`config.mk`:
```
export PLATFORM = ihp-sg13g2
export DESIGN_NAME = agc_timepulse_gen_flat
export DESIGN_NICKNAME = d
export VERILOG_FILES = /design/src/rtl/agc_timing_pkg.sv /design/src/rtl/agc_timepulse_gen_if.sv /design/src/rtl/agc_tp_ring.sv /design/src/rtl/agc_timepulse_gen.sv /design/src/flat_wrapper.sv
export SDC_FILE = /design/constraint.sdc
export NUM_CORES = 1
export LEC_CHECK = 0
export ABC_AREA = 1
export BUFFER_PORTS_ARGS = -buffer_cell sg13g2_buf_2
export CORE_AREA = 22 22 85 88
export CTS_CLUSTER_DIAMETER = 40
export DETAILED_ROUTE_END_ITERATION = 12
export DIE_AREA = 0 0 107 110
export HOLD_SLACK_MARGIN = 0.08
export PLACE_DENSITY_LB_ADDON = 0.3
export SYNTH_ARGS = -nofsm -noshare
export SYNTH_HDL_FRONTEND = slang
export SYNTH_SLANG_ARGS = --single-unit
```
`constraint.sdc`:
```
create_clock -name CLOCK -period 2.6 [get_ports CLOCK]
set_input_delay 0.26 -clock CLOCK [delete_from_list [all_inputs] [get_ports CLOCK]]
set_output_delay 0.26 -clock CLOCK [all_outputs]
set_load 0.01 [all_outputs]
```
`src/rtl/agc_timing_pkg.sv`:
```
// Shared timing definitions for the AGC time-pulse generator: sequencer states,
// pulse count and reset constants for the one-hot Txx vector.
package agc_timing_pkg;
  localparam int unsigned NUM_TP = 12;

  typedef enum logic [1:0] {
    RESTART,
    JAM,
    RUN,
    STOPPED
  } tp_state_t;

  localparam logic [NUM_TP-1:0] TP_RESET = '0;
  localparam logic [NUM_TP-1:0] TP_T01   = NUM_TP'(1);
endpackage

```
`src/rtl/agc_timepulse_gen_if.sv`:
```
// Control-section bundle: restart/monitor requests in, time pulses and status out.
interface agc_timepulse_gen_if;
  logic STRT2, MSTP, MSTRT;
  logic T01, T02, T03, T04, T05, T06, T07, T08, T09, T10, T11, T12;
  logic T01_, T02_, T03_, T04_, T05_, T06_, T07_, T08_, T09_, T10_, T11_, T12_;
  logic T12USE_, GOJAM, MSTPIT;

  modport master (
    input  STRT2, MSTP, MSTRT,
    output T01, T02, T03, T04, T05, T06, T07, T08, T09, T10, T11, T12,
    output T01_, T02_, T03_, T04_, T05_, T06_, T07_, T08_, T09_, T10_, T11_, T12_,
    output T12USE_, GOJAM, MSTPIT
  );

  modport slave (
    output STRT2, MSTP, MSTRT,
    input  T01, T02, T03, T04, T05, T06, T07, T08, T09, T10, T11, T12,
    input  T01_, T02_, T03_, T04_, T05_, T06_, T07_, T08_, T09_, T10_, T11_, T12_,
    input  T12USE_, GOJAM, MSTPIT
  );
endinterface

```
`src/rtl/agc_tp_ring.sv`:
```
// One-hot T01..T12 ring with per-pulse phase counter; clear beats load beats advance.
module agc_tp_ring
  import agc_timing_pkg::*;
#(
  parameter int unsigned CYCLES_PER_T = 2
) (
  input  logic              clk,
  input  logic              rst_n,
  input  logic              clear,
  input  logic              load,
  input  logic              advance,
  output logic [NUM_TP-1:0] tp,
  output logic              last_phase
);
  localparam int unsigned PW = (CYCLES_PER_T > 1) ? $clog2(CYCLES_PER_T) : 1;
  localparam logic [PW-1:0] LAST = PW'(CYCLES_PER_T - 1);

  logic [PW-1:0] phase;

  assign last_phase = (phase == LAST);

  always_ff @(posedge clk or negedge rst_n) begin
    if (!rst_n) begin
      tp    <= TP_RESET;
      phase <= '0;
    end else if (clear) begin
      tp    <= TP_RESET;
      phase <= '0;
    end else if (load) begin
      tp    <= TP_T01;
      phase <= '0;
    end else if (advance) begin
      if (last_phase) begin
        phase <= '0;
        tp    <= {tp[NUM_TP-2:0], tp[NUM_TP-1]};
      end else begin
        phase <= phase + PW'(1);
      end
    end
  end
endmodule

```
`src/rtl/agc_timepulse_gen.sv`:
```
// AGC time-pulse generator: restart (GOJAM) sequencing, MCT ring control,
// monitor stop and single-step.
module agc_timepulse_gen
  import agc_timing_pkg::*;
#(
  parameter int unsigned CYCLES_PER_T = 2
) (
  input logic                 CLOCK,
  input logic                 rst_,
  agc_timepulse_gen_if.master bus
);
  tp_state_t         state, state_nxt;
  logic [NUM_TP-1:0] tp;
  logic              last_phase, clear, load, advance;
  logic              gojam, gojam_nxt, mstpit, mstpit_nxt;
  logic              t12use_l, t12use_l_nxt;
  logic              mstrt_s, mstrt_q, mstrt_rise;
  logic              step_t11, step_t12;

  agc_tp_ring #(.CYCLES_PER_T(CYCLES_PER_T)) u_ring (
    .clk       (CLOCK),
    .rst_n     (rst_),
    .clear     (clear),
    .load      (load),
    .advance   (advance),
    .tp        (tp),
    .last_phase(last_phase)
  );

  assign mstrt_rise = mstrt_s & ~mstrt_q;
  assign step_t11   = last_phase & tp[NUM_TP-2];
  assign step_t12   = last_phase & tp[NUM_TP-1];

  always_ff @(posedge CLOCK or negedge rst_) begin
    if (!rst_) begin
      state    <= RESTART;
      gojam    <= 1'b1;
      mstpit   <= 1'b0;
      t12use_l <= 1'b1;
      mstrt_s  <= 1'b0;
      mstrt_q  <= 1'b0;
    end else begin
      state    <= state_nxt;
      gojam    <= gojam_nxt;
      mstpit   <= mstpit_nxt;
      t12use_l <= t12use_l_nxt;
      mstrt_s  <= bus.MSTRT;
      mstrt_q  <= mstrt_s;
    end
  end

  // During T12, a high T12USE_ is itself the latched stop decision.
  always_comb begin
    state_nxt    = state;
    gojam_nxt    = gojam;
    mstpit_nxt   = mstpit;
    t12use_l_nxt = t12use_l;
    clear        = 1'b0;
    load         = 1'b0;
    advance      = 1'b0;
    if (bus.STRT2) begin
      state_nxt    = RESTART;
      clear        = 1'b1;
      gojam_nxt    = 1'b1;
      mstpit_nxt   = 1'b0;
      t12use_l_nxt = 1'b1;
    end else begin
      unique case (state)
        RESTART: begin
          load      = 1'b1;
          state_nxt = JAM;
        end
        JAM: begin
          advance = 1'b1;
          if (step_t11) t12use_l_nxt = 1'b0;
          if (step_t12) begin
            state_nxt    = RUN;
            gojam_nxt    = 1'b0;
            t12use_l_nxt = 1'b1;
          end
        end
        RUN: begin
          advance = 1'b1;
          if (step_t11) t12use_l_nxt = bus.MSTP;
          if (step_t12) begin
            t12use_l_nxt = 1'b1;
            if (t12use_l) begin
              advance    = 1'b0;
              clear      = 1'b1;
              state_nxt  = STOPPED;
              mstpit_nxt = 1'b1;
            end
          end
        end
        STOPPED: begin
          if (mstrt_rise || !bus.MSTP) begin
            load       = 1'b1;
            state_nxt  = RUN;
            mstpit_nxt = 1'b0;
          end
        end
        default: state_nxt = RESTART;
      endcase
    end
  end

  assign {bus.T12, bus.T11, bus.T10, bus.T09, bus.T08, bus.T07,
          bus.T06, bus.T05, bus.T04, bus.T03, bus.T02, bus.T01} = tp;
  assign {bus.T12_, bus.T11_, bus.T10_, bus.T09_, bus.T08_, bus.T07_,
          bus.T06_, bus.T05_, bus.T04_, bus.T03_, bus.T02_, bus.T01_} = ~tp;
  assign bus.T12USE_ = t12use_l;
  assign bus.GOJAM   = gojam;
  assign bus.MSTPIT  = mstpit;
endmodule
```
`src/flat_wrapper.sv`:
```
// flat-port wrapper written by rule: the top's interface ports become plain ports
module agc_timepulse_gen_flat import agc_timing_pkg::*;
#(
  parameter int unsigned CYCLES_PER_T = 2
)
  (CLOCK, rst_, bus_STRT2, bus_MSTP, bus_MSTRT, bus_T01, bus_T02, bus_T03, bus_T04, bus_T05, bus_T06, bus_T07, bus_T08, bus_T09, bus_T10, bus_T11, bus_T12, bus_T01_, bus_T02_, bus_T03_, bus_T04_, bus_T05_, bus_T06_, bus_T07_, bus_T08_, bus_T09_, bus_T10_, bus_T11_, bus_T12_, bus_T12USE_, bus_GOJAM, bus_MSTPIT);
  agc_timepulse_gen_if bus_i ();
  input logic CLOCK;
  input logic rst_;
  input wire logic [$bits(bus_i.STRT2)-1:0] bus_STRT2;
  input wire logic [$bits(bus_i.MSTP)-1:0] bus_MSTP;
  input wire logic [$bits(bus_i.MSTRT)-1:0] bus_MSTRT;
  output wire logic [$bits(bus_i.T01)-1:0] bus_T01;
  output wire logic [$bits(bus_i.T02)-1:0] bus_T02;
  output wire logic [$bits(bus_i.T03)-1:0] bus_T03;
  output wire logic [$bits(bus_i.T04)-1:0] bus_T04;
  output wire logic [$bits(bus_i.T05)-1:0] bus_T05;
  output wire logic [$bits(bus_i.T06)-1:0] bus_T06;
  output wire logic [$bits(bus_i.T07)-1:0] bus_T07;
  output wire logic [$bits(bus_i.T08)-1:0] bus_T08;
  output wire logic [$bits(bus_i.T09)-1:0] bus_T09;
  output wire logic [$bits(bus_i.T10)-1:0] bus_T10;
  output wire logic [$bits(bus_i.T11)-1:0] bus_T11;
  output wire logic [$bits(bus_i.T12)-1:0] bus_T12;
  output wire logic [$bits(bus_i.T01_)-1:0] bus_T01_;
  output wire logic [$bits(bus_i.T02_)-1:0] bus_T02_;
  output wire logic [$bits(bus_i.T03_)-1:0] bus_T03_;
  output wire logic [$bits(bus_i.T04_)-1:0] bus_T04_;
  output wire logic [$bits(bus_i.T05_)-1:0] bus_T05_;
  output wire logic [$bits(bus_i.T06_)-1:0] bus_T06_;
  output wire logic [$bits(bus_i.T07_)-1:0] bus_T07_;
  output wire logic [$bits(bus_i.T08_)-1:0] bus_T08_;
  output wire logic [$bits(bus_i.T09_)-1:0] bus_T09_;
  output wire logic [$bits(bus_i.T10_)-1:0] bus_T10_;
  output wire logic [$bits(bus_i.T11_)-1:0] bus_T11_;
  output wire logic [$bits(bus_i.T12_)-1:0] bus_T12_;
  output wire logic [$bits(bus_i.T12USE_)-1:0] bus_T12USE_;
  output wire logic [$bits(bus_i.GOJAM)-1:0] bus_GOJAM;
  output wire logic [$bits(bus_i.MSTPIT)-1:0] bus_MSTPIT;
  assign bus_i.STRT2 = bus_STRT2;
  assign bus_i.MSTP = bus_MSTP;
  assign bus_i.MSTRT = bus_MSTRT;
  assign bus_T01 = bus_i.T01;
  assign bus_T02 = bus_i.T02;
  assign bus_T03 = bus_i.T03;
  assign bus_T04 = bus_i.T04;
  assign bus_T05 = bus_i.T05;
  assign bus_T06 = bus_i.T06;
  assign bus_T07 = bus_i.T07;
  assign bus_T08 = bus_i.T08;
  assign bus_T09 = bus_i.T09;
  assign bus_T10 = bus_i.T10;
  assign bus_T11 = bus_i.T11;
  assign bus_T12 = bus_i.T12;
  assign bus_T01_ = bus_i.T01_;
  assign bus_T02_ = bus_i.T02_;
  assign bus_T03_ = bus_i.T03_;
  assign bus_T04_ = bus_i.T04_;
  assign bus_T05_ = bus_i.T05_;
  assign bus_T06_ = bus_i.T06_;
  assign bus_T07_ = bus_i.T07_;
  assign bus_T08_ = bus_i.T08_;
  assign bus_T09_ = bus_i.T09_;
  assign bus_T10_ = bus_i.T10_;
  assign bus_T11_ = bus_i.T11_;
  assign bus_T12_ = bus_i.T12_;
  assign bus_T12USE_ = bus_i.T12USE_;
  assign bus_GOJAM = bus_i.GOJAM;
  assign bus_MSTPIT = bus_i.MSTPIT;
  agc_timepulse_gen #(.CYCLES_PER_T(CYCLES_PER_T)) u_core (.CLOCK(CLOCK), .rst_(rst_), .bus(bus_i));
endmodule
```
==> results of run 1 <==
## power by group through the flow
| stage | logic (mW) | registers [mW] | clock network (mW) |
|---|---|---|---|
| global placement | 0.255 | 0.534 | 0 |
| finish | 0.263 | 0.528 | 0.100 |
| CTS | 0.267 | 0.529 | 0.104 |
| floorplan | 0.185 | 0.535 | 0 |
| detailed placement | 0.266 | 0.536 | 0 |
| global route | 0.294 | 0.532 | 0.120 |
## final timing paths
check                                     start                   to  slack (ps)  cells after the start
worst min-delay path                  bus_MSTRT       u_core.mstrt_s         150                      1
min in group asynchronous                  rst_  u_core.u_ring.tp[5]         280                      1
worst max register to register  u_core.state[0]  u_core.u_ring.tp[1]        1200                      8
max in group asynchronous                  rst_    u_core.bus.MSTPIT        2020                      2
worst min register to register   u_core.mstrt_s       u_core.mstrt_q         230                      0
worst max-delay path            u_core.state[0]  u_core.u_ring.tp[1]        1200                      8
## registers in the layout, indices dropped and copies added (netlist names)
register and count:
u_core.state 2, u_core.bus.MSTPIT 1, u_core.bus.T12USE_ 1, u_core.u_ring.tp 12
u_core.mstrt_q 1, u_core.u_ring.last_phase 1, u_core.bus.GOJAM 1, u_core.mstrt_s 1
## worst max-delay path: stages, from the launching register on
cell and delay, ps:
dfrbpq_1 260, nand2_1 100, nor2b_2 130, nand2_2 50, nand3_1 240, nand2_2 140, buf_1 240, nand2_2 90
nand2_2 50
## layout make-up
cell class                 count  area [um2]  area share, %
clock buffer                   5        45.4           1.98
sequential                    20         980           42.8
multi-input combinational     87         793           34.6
inverter                      24         142           6.18
timing repair buffer          38         332           14.5
## cell usage in the layout, fill, tap and decap left out, types with 3 or more instances in the layout
| cell type | count |
|---|---|
| buf_1 | 7 |
| nand2_1 | 14 |
| o21ai_1 | 4 |
| nor2b_1 | 3 |
| nand2_2 | 26 |
| a21oi_1 | 5 |
| inv_1 | 20 |
| dfrbpq_1 | 20 |
| nor2_1 | 13 |
| nand3_1 | 16 |
| buf_2 | 36 |
| inv_2 | 3 |
## kinds of logic (layout without fill, tap and decap cells)
family	Yosys count	in the layout	share of synthesized area [%]
AOI/OAI and AO/OA	9	9	4.17
and+or+nand+nor	78	78	36.3
DFF	20	20	50.0
buffers and inverters	27	67	9.54
## cells in the mapped netlist (2+ instances only)
| cell | number |
|---|---|
| nand2_2 | 26 |
| dfrbpq_1 | 20 |
| inv_1 | 20 |
| nand3_1 | 16 |
| nand2_1 | 14 |
| nor2_1 | 13 |
| a21oi_1 | 5 |
| o21ai_1 | 4 |
| inv_2 | 3 |
| nor2b_1 | 3 |
| nand2b_1 | 2 |
## stage by stage
stage	worst slack [ps]	cells	utilization, %
4_1_cts	1190	174	56.7
3_3_place_gp	1240	169	55.6
3_5_place_dp	1170	169	55.6
6_report	1200	174	56.7
2_1_floorplan	1600	134	-
5_1_grt	1070	174	56.7
## routing by layer
layer	track usage, %	vias up	routed length (um)
Metal5	0	-	0
Metal4	0.204	0	121
Metal3	7.32	17	1580
Metal2	13.1	393	2240
Metal1	-	510	-
==> reports/metrics.yaml, run 1 <==
track_usage_pct: 4.99
io_pins: 32
grt_max_degree: 9
share_comb_of_total_power_pct: 29.5
stdcell_area_mm2: 0.00229
synth_fp_nets: 139
cts_setup_buffers: 0
yosysTopAreaCell: "dfrbpq_1"
synthesis.instances: 134
die_w_um: 107
ctsHoldBuffers: 0
clkPwrFrac_pct: 11.3
final.fill_count: 248
gp_congestion: 0.497
synth.avg_cell_area_um2: 14.6
worst_slew_pin_slew_ps: 269
die_h_um: 110
hold_viol: 0
post_cts_resized: 0
clkSlewWorstSetupHoldPaths_ps: 60
dp_hpwl_mm: 3.21
grt_pass1_wl_mm: 6.18
final_layout_size_suffix_gt1_share_pct: 38.5
synth-seq-cells: 20
cp-start-kind: "register"
fin_tns_setup_ps: 0
layout.nets: 181
slew_headroom_pct: 89.3
hold_path_class: "input pin to register"
syn_area_mm2: 0.00196
max-vdd-ir-drop_v: 0.00300
cp-end-kind: "register"
setup_viol: 0
yosys-top-cells-area: "dfrbpq_1 50%, nand2_2 14%, nand3_1 7.4%, inv_1 5.6%, nand2_1 5.2%"
cts_tree: "done"
yosysUniqueCellTypes: 19
rows: 17
critPathKind: "register to register"
wirelength_mm: 3.94
drt-initial-drc-count: 47
clock_path_buffers: 2
drt_first_pass_iters: 4
crit_fanout: 8
synth.top_cell.area_share_pct: 50.0
swShare_pct: 29.9
drv_fanout: 0
num_vias: 920
powerDensity_mw_per_mm2: 389
holdWs_ps: 153
finalCritPeriodShare_pct: 53.9
grt-ovfl-total: 0
p_int_uw: 624
clock-sinks: 20
cts_buffers: 5
final-max-slew-violation-count: 0
taps: 0
p_switching_uw: 267
ys_seq_area_share_pct: 50.0
crit_required_ps: 2680
vias_per_cell: 5.29
max_freq_mhz: 714
finalCriticalPeriod_ps: 1400
wl_per_cell_um: 22.6
core_area_mm2: 0.00404
cap_violations: 0
cts_root_buf: "buf_2"
fp.dieArea_mm2: 0.0118
synthFlopType: "dfrbpq_1"
grt_pass1_vias: 969
drcViolationCount: 0
area_delta_synth_final_pct: 16.9
clock_latency_ps: 190
start_util_pct: 48.5
antenna_found_initial: 0
arrival_ps: 1480
grt_setup_unrepaired: "no"
status: "completed"
leakagePower_nw: 117
place_area_mm2: 0.00225
portBuffers: 31
insertedDiodeCount: 0
htree_levels: 2
seqPwrFrac_pct: 59.2
p_total_uw: 891
ant_nets: 0
clock_skew_ps: 5.29
yosysWarnings: 1
(Power assumes the default switching activity.)
==> inputs of run 2 (changes only) <==
--- a/config.mk
+++ b/config.mk
@@ -7,10 +7,10 @@
 export LEC_CHECK = 0
 export ABC_AREA = 1
 export BUFFER_PORTS_ARGS = -buffer_cell sg13g2_buf_2
-export CORE_AREA = 22 22 85 88
+export CORE_MARGIN = 22
+export CORE_UTILIZATION = 47
 export CTS_CLUSTER_DIAMETER = 40
 export DETAILED_ROUTE_END_ITERATION = 12
-export DIE_AREA = 0 0 107 110
 export HOLD_SLACK_MARGIN = 0.08
 export PLACE_DENSITY_LB_ADDON = 0.3
 export SYNTH_ARGS = -nofsm -noshare
==> constraint.sdc (replaced) <==
create_clock -name CLOCK -period 1.2 [get_ports CLOCK]
set_input_delay 0.12 -clock CLOCK [delete_from_list [all_inputs] [get_ports CLOCK]]
set_output_delay 0.12 -clock CLOCK [all_outputs]
set_load 0.01 [all_outputs]
==> run 2 against run 1 <==
Compared with the run above:
- via count rose by 3.0%
- sequential power rose by 120%
- power up 120%
- clock power grew 130%
- count of clock-buffer cells in the layout stayed put
- combinational power increased by 130%
- flip-flop and latch count did not move
- final area rose by 2.4%
- largest power group unchanged
==> reports/metrics.yaml, run 2 (same netlist as run 1, synthesis figures left out) <==
finalCriticalPeriod_ps: 1070  # -328 ps
crit_start: "u_core.state[1]"
p_total_mw: 1.97  # +120%
routed-wl-metal4_um: 67  # -45%
critPathKind: "register to register"
insertedDiodeCount: 0  # unchanged
critPathMaxStageDelay_ps: 230  # -30 ps
largest_reg_flops: 12  # unchanged
finalCritPeriodShare_pct: 89.4  # +36 points
place_area_mm2: 0.00226  # +0.73%
vias_per_cell: 5.33  # +0.73%
cts_setup_buffers: 0  # unchanged
clock_skew_ps: 5.20  # -0.0890 ps
grt_setup_unrepaired: "no"
crit_required_ps: 1280  # -1400 ps
dp.cells: 171  # +1.2%
metal3_length_mm: 1.63  # +3.0%
gp_congestion: 0.510  # +2.7%
clock_path_buffers: 2  # unchanged
fin_ws_ps: 127  # -1070 ps
final_layout_size_suffix_gt1_share_pct: 39.9  # +1.4 points
final-max-slew-violation-count: 0  # unchanged
slew_headroom_pct: 90.7  # +1.5 points
r2r_end: "u_core.u_ring.tp[9]"
clock_latency_ps: 190  # about the same
hold_path_class: "input pin to asynchronous set/reset pin"
die_w_um: 109  # +1.5%
grt_pass1_wl_mm: 5.96  # -3.6%
cap_violations: 0  # unchanged
drcViolationCount: 0  # unchanged
core_area_mm2: 0.00389  # -3.7%
htree_levels: 2  # unchanged
antenna_found_initial: 0  # unchanged
grt_pass1_vias: 953  # -1.7%
rows: 16  # -1
endpoint: "u_core.u_ring.tp[9]"
critPathTopFamily: "simple AND/OR/NAND/NOR gates"
pre_cts_slack_ps: 79.7  # -1090 ps
start_util_pct: 50.4  # +1.9 points
cp.depth: 8  # unchanged
fin_tns_setup_ps: 0  # unchanged
io_pins: 32  # unchanged
wirelength_mm: 3.76  # -4.6%
leakagePower_nw: 110  # -6.0%
top_regs: "u_core.u_ring.tp x12, u_core.state x2"
ant_nets: 0  # unchanged
reg2regPathDepth: 8  # unchanged
grt-ovfl-total: 0  # unchanged
wl_metal2_mm: 2.06  # -7.7%
dp_hpwl_mm: 3.02  # -5.7%
final_common_cell: "buf_2"
cp-start-kind: "register"
cts_tree: "done"
final.fill_count: 214  # -14%
cts_buffers: 5  # unchanged
drt-initial-drc-count: 53  # +13%
r2r-start: "u_core.state[1]"
worst-path-buf-inv: 2  # +1
max-vdd-ir-drop_v: 0.0118  # +290%
holdWs_ps: 174  # +21.6 ps
mostFrequentLayoutCells: "39 x buf_2, 26 x nand2_2, 20 x inv_1, 19 x dfrbpq_1, 16 x nand3_1"
track_usage_pct: 4.55  # -0.44 points
grt_max_degree: 9  # unchanged
hold_viol: 0  # unchanged
arrival_ps: 1150  # -330 ps
die_h_um: 109  # -1.3%
final_util_pct: 60.3  # +3.6 points
largest-register: "u_core.u_ring.tp"
max_freq_mhz: 932  # +31%
portBuffers: 31  # unchanged
status: "completed"
clock-sinks: 20  # unchanged
drv_fanout: 0  # unchanged
cp-end-kind: "register"
cts_root_buf: "buf_2"
rrSetupSlack_ps: 130  # -1070 ps
crit_fanout: 5  # -3
area_delta_synth_final_pct: 19.7
num_vias: 948  # +3.0%
layout.nets: 185  # +2.2%
slowest_stage: "dfrbpq_1"
wl_per_cell_um: 21.1  # -6.7%
setup_viol: 0  # unchanged
stdcell_area_mm2: 0.00235  # +2.4%
powerDensity_mw_per_mm2: 838  # +120%
taps: 0  # unchanged
drt_first_pass_iters: 4  # unchanged
stdcell_count: 178  # +2.3%
fp.dieArea_mm2: 0.0118  # +0.15%
worst_slew_pin_slew_ps: 232  # -36.5 ps
crit_chain: "inv_2 -> nand2_1 -> nor2b_2 -> nand2_2 -> nand3_1 -> buf_1 -> nand3_1 -> nand2_2"
clkSlewWorstSetupHoldPaths_ps: 60  # about the same
## run 2: cell types whose count changed in the layout (fill, tap and decap cells not counted)
cell,before,now
dfrbpq_1,20,19
dfrbpq_2,0,1
dlygate4sd3_1,0,2
buf_2,36,39
buf_1,7,6
## run 2: worst min path at each step
stage | start | end
after floorplan | bus_MSTRT | u_core.mstrt_s
final | rst_ | u_core.u_ring.tp[1]
after detailed placement | u_core.mstrt_s | u_core.mstrt_q
after global routing | rst_ | u_core.u_ring.tp[1]
after global placement | u_core.mstrt_s | u_core.mstrt_q
after CTS | rst_ | u_core.u_ring.tp[1]
## run 2: timing repair
action                                  CTS  global route
hold buffers                              2             0
hold endpoints to repair                  2             0
resized for setup                         0             3
endpoints found under the setup margin    0            12
## run 2: area by class of cell
type | instances | area, um2 | share of cell area [%]
sequential | 20 | 982 | 41.8
multi-input combinational | 87 | 793 | 33.8
timing repair buffer | 42 | 385 | 16.4
inverter | 24 | 142 | 6.03
clock buffer | 5 | 45.4 | 1.93
## run 2: power by group
group	internal, mW	switching [mW]	total (mW)
registers	1.07	0.0760	1.14
logic	0.230	0.364	0.594
clock network	0.0832	0.145	0.229
total	1.38	0.585	1.97
## run 2: routing by layer
layer	part of all wire [%]	up-vias	track usage [%]
Metal2	55	420	11.7
Metal5	0	-	0
Metal3	43	14	7.01
Metal1	-	514	-
Metal4	1.8	0	0.121
## run 2: worst reg2reg max path: stages, from the launching register on
cell	delay, ps
dfrbpq_1	230
inv_2	50
nand2_1	40
nor2b_2	170
nand2_2	90
nand3_1	90
buf_1	150
nand3_1	120
nand2_2	40
==> inputs of run 3 (changes only) <==
--- a/config.mk
+++ b/config.mk
@@ -5,12 +5,12 @@
 export SDC_FILE = /design/constraint.sdc
 export NUM_CORES = 1
 export LEC_CHECK = 0
-export ABC_AREA = 1
+export ABC_AREA = 0
 export BUFFER_PORTS_ARGS = -buffer_cell sg13g2_buf_2
-export CORE_MARGIN = 22
-export CORE_UTILIZATION = 47
+export CORE_AREA = 22 22 85 88
 export CTS_CLUSTER_DIAMETER = 40
 export DETAILED_ROUTE_END_ITERATION = 12
+export DIE_AREA = 0 0 107 110
 export HOLD_SLACK_MARGIN = 0.08
 export PLACE_DENSITY_LB_ADDON = 0.3
 export SYNTH_ARGS = -nofsm -noshare
==> run 3 against run 2 <==
Compared with the run above:
- flip-flop and latch count stayed put
- clock skew grew 0.95 ps
- critical path type unchanged
- final cell count is 20% lower
- combinational power is 91% lower
- first-iteration DRC count rose by 110%
- highest routed layer unchanged
- via count shrank 14%
- final area is 12% lower
- power decreased by 40%
- global-route usage barely moved
- core utilization down 9.4 points
- largest power group unchanged
==> reports/metrics.yaml, run 3 <==
status: "completed"
p_switching_uw: 179  # -69%
ant_nets: 0  # unchanged
final.fill_count: 245  # +14%
cts_tree: "done"
critPathMaxStageDelay_ps: 270  # +40 ps
cap_violations: 0  # unchanged
io_pins: 32  # unchanged
worst_slew_pin_slew_ps: 229  # -3.89 ps
crit_fanout: 8  # +3
largest-register: "u_core.u_ring.tp"
ys_seq_area_share_pct: 56.9  # +6.9 points
yosysWarnings: 1  # unchanged
insertedDiodeCount: 0  # unchanged
critPathTopFamily: "flip-flops"
wirelength_mm: 3.53  # -5.9%
dp.cells: 136  # -20%
cts_buffers: 5  # unchanged
grt_max_degree: 9  # unchanged
mostFrequentLayoutCells: "37 x buf_2, 20 x dfrbpq_1, 17 x inv_1, 17 x o21ai_1, 13 x nand3_1"
largest_reg_flops: 12  # unchanged
crit_chain: "nand2b_2 -> nand2_1 -> a22oi_1 -> buf_1 -> o21ai_1"
clock-sinks: 20  # unchanged
area_delta_synth_final_pct: 19.4
grt_pass1_vias: 831  # -13%
holdWs_ps: 100  # -74.1 ps
cp.depth: 5  # -3
finalCriticalPeriod_ps: 1110  # +37.4 ps
grt_setup_unrepaired: "no"
clock_path_buffers: 2  # unchanged
fp.dieArea_mm2: 0.0118  # -0.15%
top_regs: "u_core.u_ring.tp x12, u_core.state x2"
htree_levels: 2  # unchanged
synth_xor_area_share_pct: 0  # unchanged
synthSimpleGateAreaFrac_pct: 16.4  # -20 points
worst-path-buf-inv: 1  # -1
leakagePower_nw: 130  # +19%
drcViolationCount: 0  # unchanged
num_vias: 813  # -14%
yosysUniqueCellTypes: 20  # +1
drt-initial-drc-count: 111  # +110%
layout.nets: 150  # -19%
max-vdd-ir-drop_v: 0.00244  # -79%
wl_per_cell_um: 24.7  # +17%
start_util_pct: 42.6  # -7.8 points
synth.avg_cell_area_um2: 16.9  # +15%
p_int_mw: 1.00  # -27%
clock_latency_ps: 200  # about the same
yosys-top-cells-area: "dfrbpq_1 57%, o21ai_1 9.0%, nand3_1 6.8%, inv_1 5.4%, a21oi_1 3.2%"
synth_comb_area_leader: "simple AND/OR/NAND/NOR gates"
max_freq_mhz: 901  # -3.4%
gp_congestion: 0.519  # +1.7%
p_total_mw: 1.18  # -40%
yosysTopAreaCell: "dfrbpq_1"
clock_skew_ps: 6.15  # +0.949 ps
drt_first_pass_iters: 4  # unchanged
slew_headroom_pct: 90.9  # +0.16 points
hold_path_depth: 2
powerDensity_mw_per_mm2: 576  # -31%
antenna_found_initial: 0  # unchanged
final_layout_size_suffix_gt1_share_pct: 27.3  # -13 points
arrival_ps: 1190  # +40 ps
vias_per_cell: 5.69  # +6.7%
dp_hpwl_mm: 2.76  # -8.8%
die_w_um: 107  # -1.4%
clkSlewWorstSetupHoldPaths_ps: 60  # about the same
synthesis.instances: 102  # -24%
reg2regPathDepth: 5  # -3
seqPwrFrac_pct: 76.7  # +19 points
synth_compound_area_share_pct: 16.3  # +12 points
drv_fanout: 0  # unchanged
grt-ovfl-total: 0  # unchanged
rows: 17  # +1
hold_viol: 0  # unchanged
grt_pass1_wl_mm: 5.46  # -8.3%
synthFlopType: "dfrbpq_1"
finalCritPeriodShare_pct: 92.5  # +3.1 points
track_usage_pct: 4.51  # -0.039 points
pre_cts_slack_ps: 100  # +20.7 ps
clkPwrFrac_pct: 18.7  # +7.1 points
slowest_stage: "dfrbpq_1"
critPathKind: "register to register"
cp-end-kind: "register"
hold_path_class: "input pin to register"
cts_root_buf: "buf_2"
synth_common_cells: "20 x dfrbpq_1, 17 x inv_1, 17 x o21ai_1"
synth-seq-cells: 20  # unchanged
crit_required_ps: 1280  # about the same
portBuffers: 31  # unchanged
yosys.cell_count.top_type: "dfrbpq_1"
share_comb_of_total_power_pct: 4.6  # -26 points
cp-start-kind: "register"
setup_viol: 0  # unchanged
core_area_mm2: 0.00404  # +3.9%
fin_tns_setup_ps: 0  # unchanged
final-max-slew-violation-count: 0  # unchanged
fin_ws_ps: 89.7  # -37.4 ps
taps: 0  # unchanged
final_common_cell: "buf_2"
stdcell_count: 143  # -20%
synthMuxAreaShare_pct: 0  # unchanged
die_h_um: 110  # +1.3%
synth.top_cell.area_share_pct: 56.9  # +6.9 points
swShare_pct: 15.1  # -15 points
synth_fp_nets: 107  # -23%
rrSetupSlack_ps: 90  # -40 ps
syn_area_mm2: 0.00172  # -12%
run 3: through the flow:
stage | utilization [%] | area [um2]
floorplan | - | 1720
global placement | 48.9 | 1980
detailed placement | 48.9 | 1980
CTS | 50.4 | 2040
global route | 50.9 | 2060
finish | 50.9 | 2060
run 3: cells by family (layout without fill, tap and decap cells):
family | Yosys count | count (layout)
AND/OR/NAND/NOR | 31 | 31
AO/OA/AOI/OAI | 29 | 29
flip-flops | 20 | 20
buffers and inverters | 22 | 63
run 3: per-layer routing:
metal / wire, um / global-route usage [%] / up-vias / share of wire [%]
Metal4: 51 / 0 / 0 / 1.4
Metal3: 1630 / 7.04 / 16 / 46
Metal2: 1850 / 11.5 / 358 / 52
Metal1: - / - / 439 / -
Metal5: 0 / 0 / - / 0
run 3: power groups by stage:
stage / clock (mW) / sequential [mW] / combinational, mW
2_1_floorplan: 0 / 0.922 / 0.0297
3_3_place_gp: 0 / 0.922 / 0.0490
3_5_place_dp: 0 / 0.922 / 0.0494
4_1_cts: 0.231 / 0.906 / 0.0523
5_1_grt: 0.255 / 0.906 / 0.0598
6_report: 0.222 / 0.908 / 0.0543
run 3: final timing paths:
path	from	to
max in group asynchronous	rst_	u_core.bus.MSTPIT
min reg2reg	u_core.mstrt_s	u_core.mstrt_q
max	u_core.state[0]	u_core.u_ring.tp[2]
min in group asynchronous	rst_	u_core.u_ring.tp[8]
min	bus_STRT2	u_core.bus.MSTPIT
max reg2reg	u_core.state[0]	u_core.u_ring.tp[2]
run 3: layout make-up:
| class | count | area, um2 | area share (%) |
|---|---|---|---|
| Timing Repair Buffer | 41 | 374 | 18.2 |
| Sequential cell | 20 | 980 | 47.7 |
| Inverter | 17 | 92.5 | 4.50 |
| Clock buffer | 5 | 45.4 | 2.21 |
| Multi-Input combinational cell | 60 | 564 | 27.4 |
run 3: what timing repair did:
item | CTS | global route
hold buffers | 1 | 1
resized for setup | 0 | 1
setup buffers | 0 | 0
endpoints found under the setup margin | 0 | 1
hold endpoints to repair | 1 | 1
